<file path="src/rtl/mem_bus_arbiter_pkg.sv">
// Shared types for the instruction/data memory bus arbiter.
package mem_bus_arbiter_pkg;

  localparam int WORD_W = 32;

  typedef logic [WORD_W-1:0] word_t;

  typedef enum logic [1:0] {
    IDLE = 2'd0,
    REQ  = 2'd1,
    RESP = 2'd2
  } arb_state_t;

  typedef enum logic [1:0] {
    SIZE_BYTE = 2'd0,
    SIZE_HALF = 2'd1,
    SIZE_WORD = 2'd2
  } msize_t;

endpackage

</file>
<file path="src/rtl/mem_bus_arbiter_rr_arb2.sv">
// Two-way round-robin pick: requester 0 is instruction fetch, requester 1 is data.
module mem_bus_arbiter_rr_arb2 (
  input  logic req0,
  input  logic req1,
  input  logic last,
  output logic valid,
  output logic pick
);

  // On a tie the requester not served last wins; otherwise whoever is asking.
  always_comb begin
    valid = req0 | req1;
    pick  = (req0 & req1) ? ~last : req1;
  end

endmodule

</file>
<file path="src/rtl/mem_bus_arbiter.sv">
// Shares one SRAM-like bus between instruction fetch and the memory stage,
// one outstanding transaction at a time, with fetch cancellation on flush.
module mem_bus_arbiter
  import mem_bus_arbiter_pkg::*;
#(
  parameter int ADDR_W = 32,
  parameter int DATA_W = 32
) (
  input  logic              clk,
  input  logic              resetn,
  input  logic              i_req,
  input  logic [ADDR_W-1:0] i_addr,
  input  logic              i_cancel,
  output logic              i_addr_ok,
  output logic              i_data_ok,
  output logic [DATA_W-1:0] i_rdata,
  input  logic              d_req,
  input  logic              d_wr,
  input  logic [1:0]        d_size,
  input  logic [ADDR_W-1:0] d_addr,
  input  logic [DATA_W-1:0] d_wdata,
  output logic              d_addr_ok,
  output logic              d_data_ok,
  output logic [DATA_W-1:0] d_rdata,
  output logic              req,
  output logic              wr,
  output logic [1:0]        size,
  output logic [ADDR_W-1:0] addr,
  output logic [DATA_W-1:0] wdata,
  input  logic              addr_ok,
  input  logic              data_ok,
  input  logic [DATA_W-1:0] rdata
);

  arb_state_t        state;
  logic              grant;
  logic              last;
  logic              cancelled;
  logic              wr_q;
  logic [1:0]        size_q;
  logic [ADDR_W-1:0] addr_q;
  logic [DATA_W-1:0] wdata_q;

  logic eff_i_req;
  logic any_req;
  logic pick;
  logic accept;
  logic done;
  logic cancel_hit;

  assign eff_i_req  = i_req & ~i_cancel;
  assign accept     = (state == IDLE) & any_req;
  assign done       = (state == RESP) & data_ok;
  assign cancel_hit = i_cancel & ~grant & ((state == REQ) | (state == RESP));

  mem_bus_arbiter_rr_arb2 u_rr (
    .req0  (eff_i_req),
    .req1  (d_req),
    .last  (last),
    .valid (any_req),
    .pick  (pick)
  );

  // Transaction sequencer: accept and latch a request, run the address phase, wait for data.
  always_ff @(posedge clk or negedge resetn) begin
    if (!resetn) begin
      state     <= IDLE;
      grant     <= 1'b0;
      last      <= 1'b0;
      cancelled <= 1'b0;
      wr_q      <= 1'b0;
      size_q    <= 2'd0;
      addr_q    <= '0;
      wdata_q   <= '0;
    end else begin
      case (state)
        IDLE: begin
          if (any_req) begin
            grant <= pick;
            last  <= pick;
            state <= REQ;
            if (pick) begin
              wr_q    <= d_wr;
              size_q  <= d_size;
              addr_q  <= d_addr;
              wdata_q <= d_wdata;
            end else begin
              wr_q    <= 1'b0;
              size_q  <= SIZE_WORD;
              addr_q  <= i_addr;
              wdata_q <= '0;
            end
          end
        end
        REQ: begin
          if (cancel_hit) cancelled <= 1'b1;
          if (addr_ok) state <= RESP;
        end
        RESP: begin
          if (data_ok) begin
            state     <= IDLE;
            cancelled <= 1'b0;
          end else if (cancel_hit) begin
            cancelled <= 1'b1;
          end
        end
        default: state <= IDLE;
      endcase
    end
  end

  // Handshake pulses to the requesters and bus-side drive from the latched fields.
  always_comb begin
    i_addr_ok = accept & ~pick;
    d_addr_ok = accept & pick;
    i_data_ok = done & ~grant & ~cancelled & ~i_cancel;
    d_data_ok = done & grant;
    i_rdata   = done ? rdata : '0;
    d_rdata   = done ? rdata : '0;
    req       = (state == REQ);
    wr        = wr_q;
    size      = size_q;
    addr      = addr_q;
    wdata     = wdata_q;
  end

endmodule

</file>
<file path="config.mk">
export PLATFORM = asap7
export DESIGN_NAME = mem_bus_arbiter
export DESIGN_NICKNAME = d
export VERILOG_FILES = /design/src/rtl/mem_bus_arbiter_pkg.sv /design/src/rtl/mem_bus_arbiter_rr_arb2.sv /design/src/rtl/mem_bus_arbiter.sv
export SDC_FILE = /design/constraint.sdc
export NUM_CORES = 1
export LEC_CHECK = 0
export BUFFER_PORTS_ARGS = -buffer_cell BUFx2_ASAP7_75t_R
export CAP_MARGIN = 10
export CORE_UTILIZATION = 45
export CORNER = TC
export CTS_CLUSTER_SIZE = 10
export DETAILED_ROUTE_END_ITERATION = 12
export HOLD_SLACK_MARGIN = 15.0
export MAX_ROUTING_LAYER = M5
export PLACE_DENSITY = 0.85
export SYNTH_ARGS = -nofsm -noshare
export SYNTH_HDL_FRONTEND = slang
export SYNTH_SLANG_ARGS = --single-unit
</file>
<file path="constraint.sdc">
# times in ps, capacitances in fF
create_clock -name clk -period 710 [get_ports clk]
set_clock_uncertainty 20 [all_clocks]
set_input_delay 71 -clock clk [delete_from_list [all_inputs] [get_ports clk]]
set_output_delay 71 -clock clk [all_outputs]
set_load 0.5 [all_outputs]
</file>
==> results.sh, run 1 <==
export IMPL_cts_resized=0
export IMPL_grt_pass1_wl_um=2380
export IMPL_nNetsFinal=892
export IMPL_drtPass1Iterations=4
export IMPL_max_cap_violations=0
export IMPL_finalHoldViolations=0
export IMPL_clock_latency_ps=63
export IMPL_antenna_left=0
export IMPL_place_congestion=0.621
export IMPL_rows=38
export IMPL_use_m3=0.239
export IMPL_drv_slew=0
export IMPL_overflow=0
export IMPL_vias=5156
export IMPL_synth_most_common_cell="INVx1"
export IMPL_htreeDepth=3
export IMPL_synth_seq_cells=71
export IMPL_grt_pass1_vias=5050
export IMPL_min_period_ps=433
export IMPL_synthSimpleGateAreaFrac=0.0751
export IMPL_yosys_area_top_type="DFFASRHQNx1"
export IMPL_num_antenna_cells=0
export IMPL_core_area_um2=107
export IMPL_synth_comb_area_leader="compound AO/OA/AOI/OAI gates"
export IMPL_synthArstFlopShare=1.00
export IMPL_synthXorXnorAreaFrac=0
export IMPL_cts_clk_slew_worst_paths_ps=34
export IMPL_tightest_slew_ps=261
export IMPL_m4_usage=0.0542
export IMPL_cellPowerDensity_nw_per_um2=7270
export IMPL_critical_path_class="flop to output port"
export IMPL_synth_area_leaders="DFFASRHQNx1 54%, AO222x2 11%, BUFx2 7.2%, INVx1 6.5%, AND3x1 6.0%"
export IMPL_dp_cells=685
export IMPL_power_total_mw=0.597
export IMPL_area_growth_pct=65.1
export IMPL_final_setup_tns_ps=0
export IMPL_cp_arrival_ps=342
export IMPL_p_leak_nw=59.6
export IMPL_synth_fa_ha_area_frac=0
export IMPL_holdWs_ps=21.2
export IMPL_path_max_fanout=69
export IMPL_stdcell_count=835
export IMPL_synth_ff_type="DFFASRHQNx1"
export IMPL_finalSetupViolations=0
export IMPL_wl_per_cell_um=1.98
export IMPL_cts_buffer_depth=2
export IMPL_die_area_um2=157
export IMPL_grt_max_degree=72
export IMPL_rsz0062_at_grt="false"
export IMPL_critPathLaunchType="flop"
export IMPL_status="completed"
export IMPL_cts_root_buf="BUFx2"
export IMPL_numCtsBuffers=9
export IMPL_viasPerCell=6.17
export IMPL_ys_seq_area_frac=0.541
export IMPL_start_util=0.463
export IMPL_drive_gt1_frac=0.635
export IMPL_initialDrtViolationCount=117
export IMPL_die_y_um=12.5
export IMPL_fin_crit_sh=0.610
export IMPL_busiest_layer="M3"
export IMPL_rrSetupSlack_ps=357
export IMPL_syn_area_um2=49.7
export IMPL_synth_compound_area_frac=0.229
export IMPL_grtUsageTotal=0.158
export IMPL_grt_util_m2=0.231
export IMPL_nFillCells=451
export IMPL_drc=0
export IMPL_io_buffers=273
export IMPL_ios=274
export IMPL_yosysUniqueCellTypes=21
export IMPL_hp_class="input port to flop"
export IMPL_die_x_um=12.5
export IMPL_netlist_top_cells_count="74 x INVx1, 71 x DFFASRHQNx1, 49 x BUFx2"
export IMPL_crit_path_end_kind="output port"
export IMPL_cts_sinks=71
export IMPL_netlist_instances=319
export IMPL_peakVddDrop_uv=3650
export IMPL_cts_tree="built"
export IMPL_max_freq_ghz=2.31
export IMPL_dp_hpwl_um=1180
export IMPL_worstPathRequired_ps=619
export IMPL_synth_area_per_cell_um2=0.156
export IMPL_synth_top_cell_area_share=0.541
export IMPL_yosysWarnings=1
export IMPL_detail_route_wirelength_um=1660
export IMPL_slew_headroom=0.183
==> repair_timing <==
item,4_1_cts,5_1_grt
hold buffers,104,30
hold endpoints to repair,69,29
setup buffers,0,0
==> placed cells by master, fill, tap and decap left out, drive strengths merged <==
| cell | synthesis | layout |
|---|---|---|
| AO222 | 32 | 32 |
| TIEHI | 1 | 71 |
| NAND2 | 2 | 2 |
| DFFASRHQN | 71 | 71 |
| OAI21 | 2 | 2 |
| OA211 | 2 | 2 |
| AND5 | 1 | 1 |
| AO21 | 3 | 3 |
| AOI22 | 1 | 1 |
| BUF | 55 | 422 |
| AND3 | 34 | 34 |
| AO22 | 34 | 34 |
| AND2 | 4 | 4 |
| INV | 75 | 78 |
| AOI21 | 1 | 1 |
| OA21 | 1 | 1 |
==> routing by layer <==
metal  part of all wire  wire length, µm
M7                    0                0
M6                    0                0
M5                 0.10              167
M4                 0.17              279
M3                 0.47              771
M2                 0.26              438
==> critical path: stages, from the launching register on <==
cell	delay, ps
DFFASRHQNx1	76
AND2x4	30
OA211x2	110
BUFx2	53
==> logic make-up (layout without fill, tap and decap cells) <==
family	Yosys count	count (layout)
compound gates	76	76
buf+inv	130	500
flops	71	71
other cells	1	71
simple gates	41	41
==> registers in the layout, summed over array words and instances (netlist names) <==
signal / count
wdata: 32
size: 2
state: 2
wr: 1
last: 1
cancelled: 1
addr: 32
==> final cells by class <==
| type | count | area [µm²] | area share |
|---|---|---|---|
| tap | 76 | 2.22 | 0.0270 |
| inverter | 75 | 3.31 | 0.0403 |
| multi-input combinational | 117 | 15.1 | 0.184 |
| clock inverter | 3 | 0.262 | 0.00320 |
| timing repair buffer | 409 | 29.8 | 0.363 |
| sequential | 71 | 26.9 | 0.328 |
| tie | 71 | 3.11 | 0.0378 |
| clock buffer | 13 | 1.34 | 0.0163 |
==> final timing paths <==
check	startpoint	endpoint	cells after the start
setup / recovery	state[0]	d_addr_ok	3
hold / removal	d_wdata[1]	wdata[1]	3
setup reg to reg	state[0]	addr[28]	4
hold reg to reg	size[1]	size[1]	1
max in group asynchronous	resetn	addr[16]	2
min in group asynchronous	resetn	wdata[27]	2
==> power by group <==
| group | internal (mW) | switching [mW] |
|---|---|---|
| Sequential | 0.190 | 0.0192 |
| Combinational | 0.173 | 0.140 |
| Clock | 0.0338 | 0.0412 |
==> stage by stage <==
step           instance area [µm²]   util  worst slack, ps
6_report                      82.1  0.764              277
3_3_place_gp                  70.8  0.658              321
4_1_cts                       79.9  0.744              276
2_1_floorplan                 52.8      -              433
5_1_grt                       82.1  0.764              261
3_5_place_dp                  70.8  0.658              319
Note: power is estimated with default switching activity, not from simulation.
==> run 2, diff against run 1 <==
Settings changed: CORE_UTILIZATION 45 to 43, PLACE_DENSITY 0.85 to 0.82.
Clock period 710 ps to 450 ps, I/O delays scaled along.
==> run 2 against run 1 <==
Against the previous run:
- cell count increased by 13%
- core utilization increased by 3.7 points
- cell area increased by 9.9%
- routed wire length increased by 14%
- worst hold slack got worse by 3.6 ps
- combinational power increased by 70%
- sequential power increased by 59%
- critical path depth increased by 1
- sequential share of layout area decreased by 2.9 points
- critical path type unchanged
- largest power group unchanged
- worst setup slack got worse by 200 ps
- register-to-register slack got worse by 250 ps
- clock power increased by 69%
- critical endpoint is now d_rdata[12]
==> results.sh, run 2 (same netlist as run 1, synthesis figures left out) <==
export IMPL_die_y_um=12.8
export IMPL_final_common_cell="BUFx2"
export IMPL_cts_setup_buffers=0
export IMPL_drive_gt1_frac=0.680
export IMPL_rsz0062_at_grt="false"
export IMPL_rows=39
export IMPL_dp_cells=689
export IMPL_cts_tree="built"
export IMPL_hp_class="input port to asynchronous set/reset pin"
export IMPL_cellPowerDensity_nw_per_um2=11000
export IMPL_stdcell_count=944
export IMPL_cp_arrival_ps=313
export IMPL_final_cell_mix="515 x BUFx2, 74 x INVx1, 71 x DFFASRHQNx1, 71 x TIEHIx1, 34 x AND3x1"
export IMPL_place_congestion=0.610
export IMPL_clock_latency_ps=60
export IMPL_initialDrtViolationCount=131
export IMPL_overflow=0
export IMPL_cts_sinks=71
export IMPL_critPathLaunchType="flop"
export IMPL_io_buffers=273
export IMPL_num_antenna_cells=0
export IMPL_vias=5822
export IMPL_path_buf_inv=3
export IMPL_power_frac_comb=0.537
export IMPL_finalHoldViolations=0
export IMPL_max_cap_violations=0
export IMPL_crit_path_end_kind="output port"
export IMPL_numCtsBuffers=9
export IMPL_detail_route_wirelength_um=1880
export IMPL_drtPass1Iterations=4
export IMPL_start_util=0.442
export IMPL_max_freq_ghz=2.65
export IMPL_status="completed"
export IMPL_p_sw_frac=0.332
export IMPL_fin_crit_sh=0.840
export IMPL_tightest_slew_ps=176
export IMPL_die_x_um=12.8
export IMPL_min_period_ps=378
export IMPL_drv_slew=0
export IMPL_grt_max_degree=70
export IMPL_cts_buffer_depth=2
export IMPL_area_growth_pct=81.4
export IMPL_critPathMaxStageDelay_ps=68
export IMPL_die_area_um2=163
export IMPL_rrSetupSlack_ps=105
export IMPL_grt_pass1_wl_um=2540
export IMPL_finalSetupViolations=0
export IMPL_grt_pass1_vias=5098
export IMPL_p_sw_mw=0.330
export IMPL_antenna_left=0
export IMPL_wl_per_cell_um=2.00
export IMPL_peakVddDrop_uv=6020
export IMPL_slowest_stage="DFFASRHQNx1"
export IMPL_grtUsageTotal=0.160
export IMPL_core_area_um2=113
export IMPL_p_leak_nw=67.6
export IMPL_drc=0
export IMPL_p_seq_frac=0.335
export IMPL_final_setup_tns_ps=0
export IMPL_cts_clk_slew_worst_paths_ps=22
export IMPL_ios=274
export IMPL_path_delay_family="buffers and inverters"
export IMPL_htreeDepth=3
export IMPL_dp_hpwl_um=1180
export IMPL_nNetsFinal=999
export IMPL_cts_root_buf="BUFx4"
export IMPL_slew_headroom=0.449
export IMPL_worstPathRequired_ps=385
export IMPL_internal_power_mw=0.663
export IMPL_crit_chain="INVx1 -> BUFx3 -> AND3x1 -> BUFx2"
export IMPL_viasPerCell=6.17
export IMPL_p_clk_frac=0.128
export IMPL_critical_path_class="flop to output port"
export IMPL_path_max_fanout=19
==> run 2: metrics by stage <==
| step | hold slack [ps] | util | instance area, µm² | power, mW | worst slack [ps] |
|---|---|---|---|---|---|
| after floorplan | 3.84 | - | 52.8 | 0.606 | 199 |
| after global placement | 39.7 | 0.632 | 71.1 | 0.743 | 141 |
| after detailed placement | 39.7 | 0.632 | 71.1 | 0.752 | 140 |
| after CTS | -11.8 | 0.740 | 83.3 | 0.940 | 73.9 |
| after global routing | 16.7 | 0.801 | 90.2 | 1.03 | 59.3 |
| final | 17.6 | 0.801 | 90.2 | 0.993 | 72.0 |
==> run 2: worst register-to-register path, delay by kind of cell (launching register included) <==
family,cells,stage delay [ps]
buf+inv,2,91
flops,1,73
simple gates,1,30
compound gates,2,127
==> run 2: per-layer routing <==
metal	vias up	GRT usage	wire, µm
M2	2990	0.232	519
M6	0	-	0
M1	2088	-	-
M4	139	0.0595	300
M5	0	0.0587	113
M3	605	0.253	951
M7	-	-	0
==> run 2: timing repair <==
item / 4_1_cts / 5_1_grt
hold buffers: 144 / 95
resized for setup: 0 / 0
hold endpoints to repair: 100 / 53
==> run 2: worst paths after layout <==
check	startpoint	end	depth (start not counted)
setup / recovery	state[1]	d_rdata[12]	4
hold / removal	resetn	wdata[20]	3
setup reg to reg	state[0]	addr[7]	5
hold reg to reg	size[1]	size[1]	1
max in group asynchronous	resetn	addr[6]	3
min in group clk	d_wdata[9]	wdata[9]	4
==> run 2: area by class of cell <==
| type | count | area, µm² |
|---|---|---|
| Fill cell | 421 | 22.4 |
| Tap cell | 78 | 2.27 |
| Sequential cell | 71 | 26.9 |
| Clock buffer | 14 | 1.55 |
| Multi-Input combinational cell | 117 | 15.1 |
| Timing Repair Buffer | 516 | 37.8 |
| Clock inverter | 2 | 0.146 |
| Inverter | 75 | 3.31 |
| Tie cell | 71 | 3.11 |
==> run 2: power groups by stage <==
stage	registers (mW)	clock network (mW)	logic, mW
2_1_floorplan	0.331	0	0.274
3_3_place_gp	0.334	0	0.409
3_5_place_dp	0.336	0	0.416
4_1_cts	0.331	0.126	0.482
5_1_grt	0.337	0.133	0.556
6_report	0.333	0.127	0.533
==> run 3, diff against run 2 <==
Settings changed: CORE_UTILIZATION 43 to 39, PLACE_DENSITY 0.82 to 0.78.
Clock period 450 ps to 310 ps, I/O delays scaled along.
==> run 3 against run 2 <==
Against the previous run:
- first-iteration DRC count decreased by 19%
- worst hold slack got worse by 3.9 ps
- routed wire length is 10% higher
- combinational power increased by 60%
- clock-buffer cell count shrank 2
- flip-flop and latch count is the same
- power increased by 55%
- worst setup slack lost 69 ps
- non-clock buffer count is 61 higher
- core utilization down 3.1 points
- critical path type is now flop to flop
- critical endpoint is now addr[15]
- largest cell class unchanged
==> results.sh, run 3 (same netlist as run 1, synthesis figures left out) <==
export IMPL_status="completed"
export IMPL_start_util=0.400
export IMPL_viasPerCell=6.04
export IMPL_p_clk_frac=0.130
export IMPL_critPathMaxStageDelay_ps=69
export IMPL_core_area_um2=124
export IMPL_rows=41
export IMPL_cts_clk_slew_worst_paths_ps=29
export IMPL_nFillCells=503
export IMPL_num_antenna_cells=0
export IMPL_drive_gt1_frac=0.701
export IMPL_p_sw_mw=0.512
export IMPL_p_sw_frac=0.334
export IMPL_finalSetupViolations=0
export IMPL_power_frac_comb=0.555
export IMPL_p_seq_frac=0.315
export IMPL_antenna_left=0
export IMPL_wl_per_cell_um=2.06
export IMPL_cpMostUsedCell="BUFx3"
export IMPL_drc=0
export IMPL_wl_m3_um=1030
export IMPL_critical_path_class="flop to flop"
export IMPL_ios=274
export IMPL_grt_pass1_vias=5171
export IMPL_numCtsBuffers=9
export IMPL_die_x_um=13.3
export IMPL_power_total_mw=1.53
export IMPL_die_y_um=13.3
export IMPL_slew_headroom=0.597
export IMPL_die_area_um2=177
export IMPL_place_congestion=0.610
export IMPL_grt_max_degree=44
export IMPL_hp_class="input port to flop"
export IMPL_cts_buffer_depth=2
export IMPL_peakVddDrop_uv=10500
export IMPL_grt_pass1_wl_um=2550
export IMPL_grtUsageTotal=0.147
export IMPL_critPathLaunchType="flop"
export IMPL_max_cap_violations=0
export IMPL_crit_path_end_kind="flop"
export IMPL_drt_m2_wl_um=606
export IMPL_m4_wirelength_um=291
export IMPL_tightest_slew_ps=129
export IMPL_detail_route_wirelength_um=2070
export IMPL_cts_tree="built"
export IMPL_drtPass1Iterations=4
export IMPL_holdWs_ps=13.8
export IMPL_htreeDepth=3
export IMPL_dp_cells=697
export IMPL_overflow=0
export IMPL_clock_latency_ps=62
export IMPL_cts_sinks=71
export IMPL_multi_input_area_um2=15.4
export IMPL_dp_hpwl_um=1170
export IMPL_final_cell_mix="561 x BUFx2, 74 x INVx1, 71 x DFFASRHQNx1, 71 x TIEHIx1, 34 x AND3x1"
export IMPL_p_leak_nw=74.4
export IMPL_min_period_ps=307
export IMPL_finalHoldViolations=0
export IMPL_internal_power_mw=1.02
export IMPL_crit_chain="AND2x4 -> OA211x2 -> BUFx3 -> BUFx3 -> AO222x2 -> BUFx2"
export IMPL_final_common_cell="BUFx2"
export IMPL_io_buffers=273
export IMPL_initialDrtViolationCount=106
export IMPL_cellPowerDensity_nw_per_um2=16000
export IMPL_seq_area_um2=26.9
export IMPL_nNetsFinal=1061
export IMPL_fin_crit_sh=0.989
export IMPL_area_growth_pct=92.6
export IMPL_fin_util=0.770
export IMPL_worstPathRequired_ps=349
export IMPL_stdcell_count=1009
export IMPL_cts_root_buf="BUFx4"
export IMPL_path_max_fanout=28
export IMPL_cp_arrival_ps=346
export IMPL_drv_slew=0
export IMPL_slowest_stage="DFFASRHQNx1"
export IMPL_max_freq_ghz=3.26
export IMPL_vias=6096
run 3: final cells by class:
cell class / count / share of cell area
clock inverters: 3 / 0.00289
multi-input cells: 118 / 0.160
inverters: 75 / 0.0346
flip-flops and latches: 71 / 0.281
tie cells: 71 / 0.0324
clock buffers: 12 / 0.0160
repair buffers: 577 / 0.448
well taps: 82 / 0.0250
run 3: per-layer routing:
layer / vias to the layer above / track usage / part of all wire
M6: 0 / - / 0
M3: 639 / 0.219 / 0.50
M2: 3091 / 0.230 / 0.29
M1: 2212 / - / -
M4: 154 / 0.0503 / 0.14
M5: 0 / 0.0603 / 0.069
M7: - / - / 0
run 3: final timing paths:
kind | start | end | slack, ps | cells past startpoint
min in group asynchronous | resetn | addr[30] | 17 | 5
min reg2reg | cancelled | cancelled | 56 | 2
min | d_wr | wr | 14 | 5
max in group asynchronous | resetn | wdata[22] | 197 | 5
max | state[1] | addr[15] | 3 | 6
max reg2reg | state[1] | addr[15] | 3 | 6
run 3: timing repair:
item,CTS,global route
setup endpoints to repair,68,4
endpoints found under the hold margin,98,36
resized for setup,6,4
pin swaps,1,3
hold buffers,146,143
gates cloned,1,3
setup buffers,1,3
run 3: worst max-delay path, delay by kind of cell, from the launching register on:
kind	cells	cell delay [ps]
AO/OA/AOI/OAI	2	97
buffers and inverters	3	84
flip-flops	1	69
AND/OR/NAND/NOR	1	29
run 3: power groups by stage:
stage	logic [mW]	clock network, mW	registers (mW)
6_report	0.851	0.199	0.484
5_1_grt	0.888	0.207	0.489
4_1_cts	0.745	0.198	0.480
3_5_place_dp	0.609	0	0.487
3_3_place_gp	0.601	0	0.486
2_1_floorplan	0.398	0	0.481
run 3: through the flow:
step / setup TNS [ps] / area, µm² / worst slack (ps)
finish: 0 / 95.8 / 3.33
global route: -4.02 / 95.8 / -2.03
CTS: 0 / 84.7 / 0.741
detailed placement: 0 / 71.7 / 53.6
global placement: 0 / 71.7 / 55.9
floorplan: 0 / 52.8 / 64.4
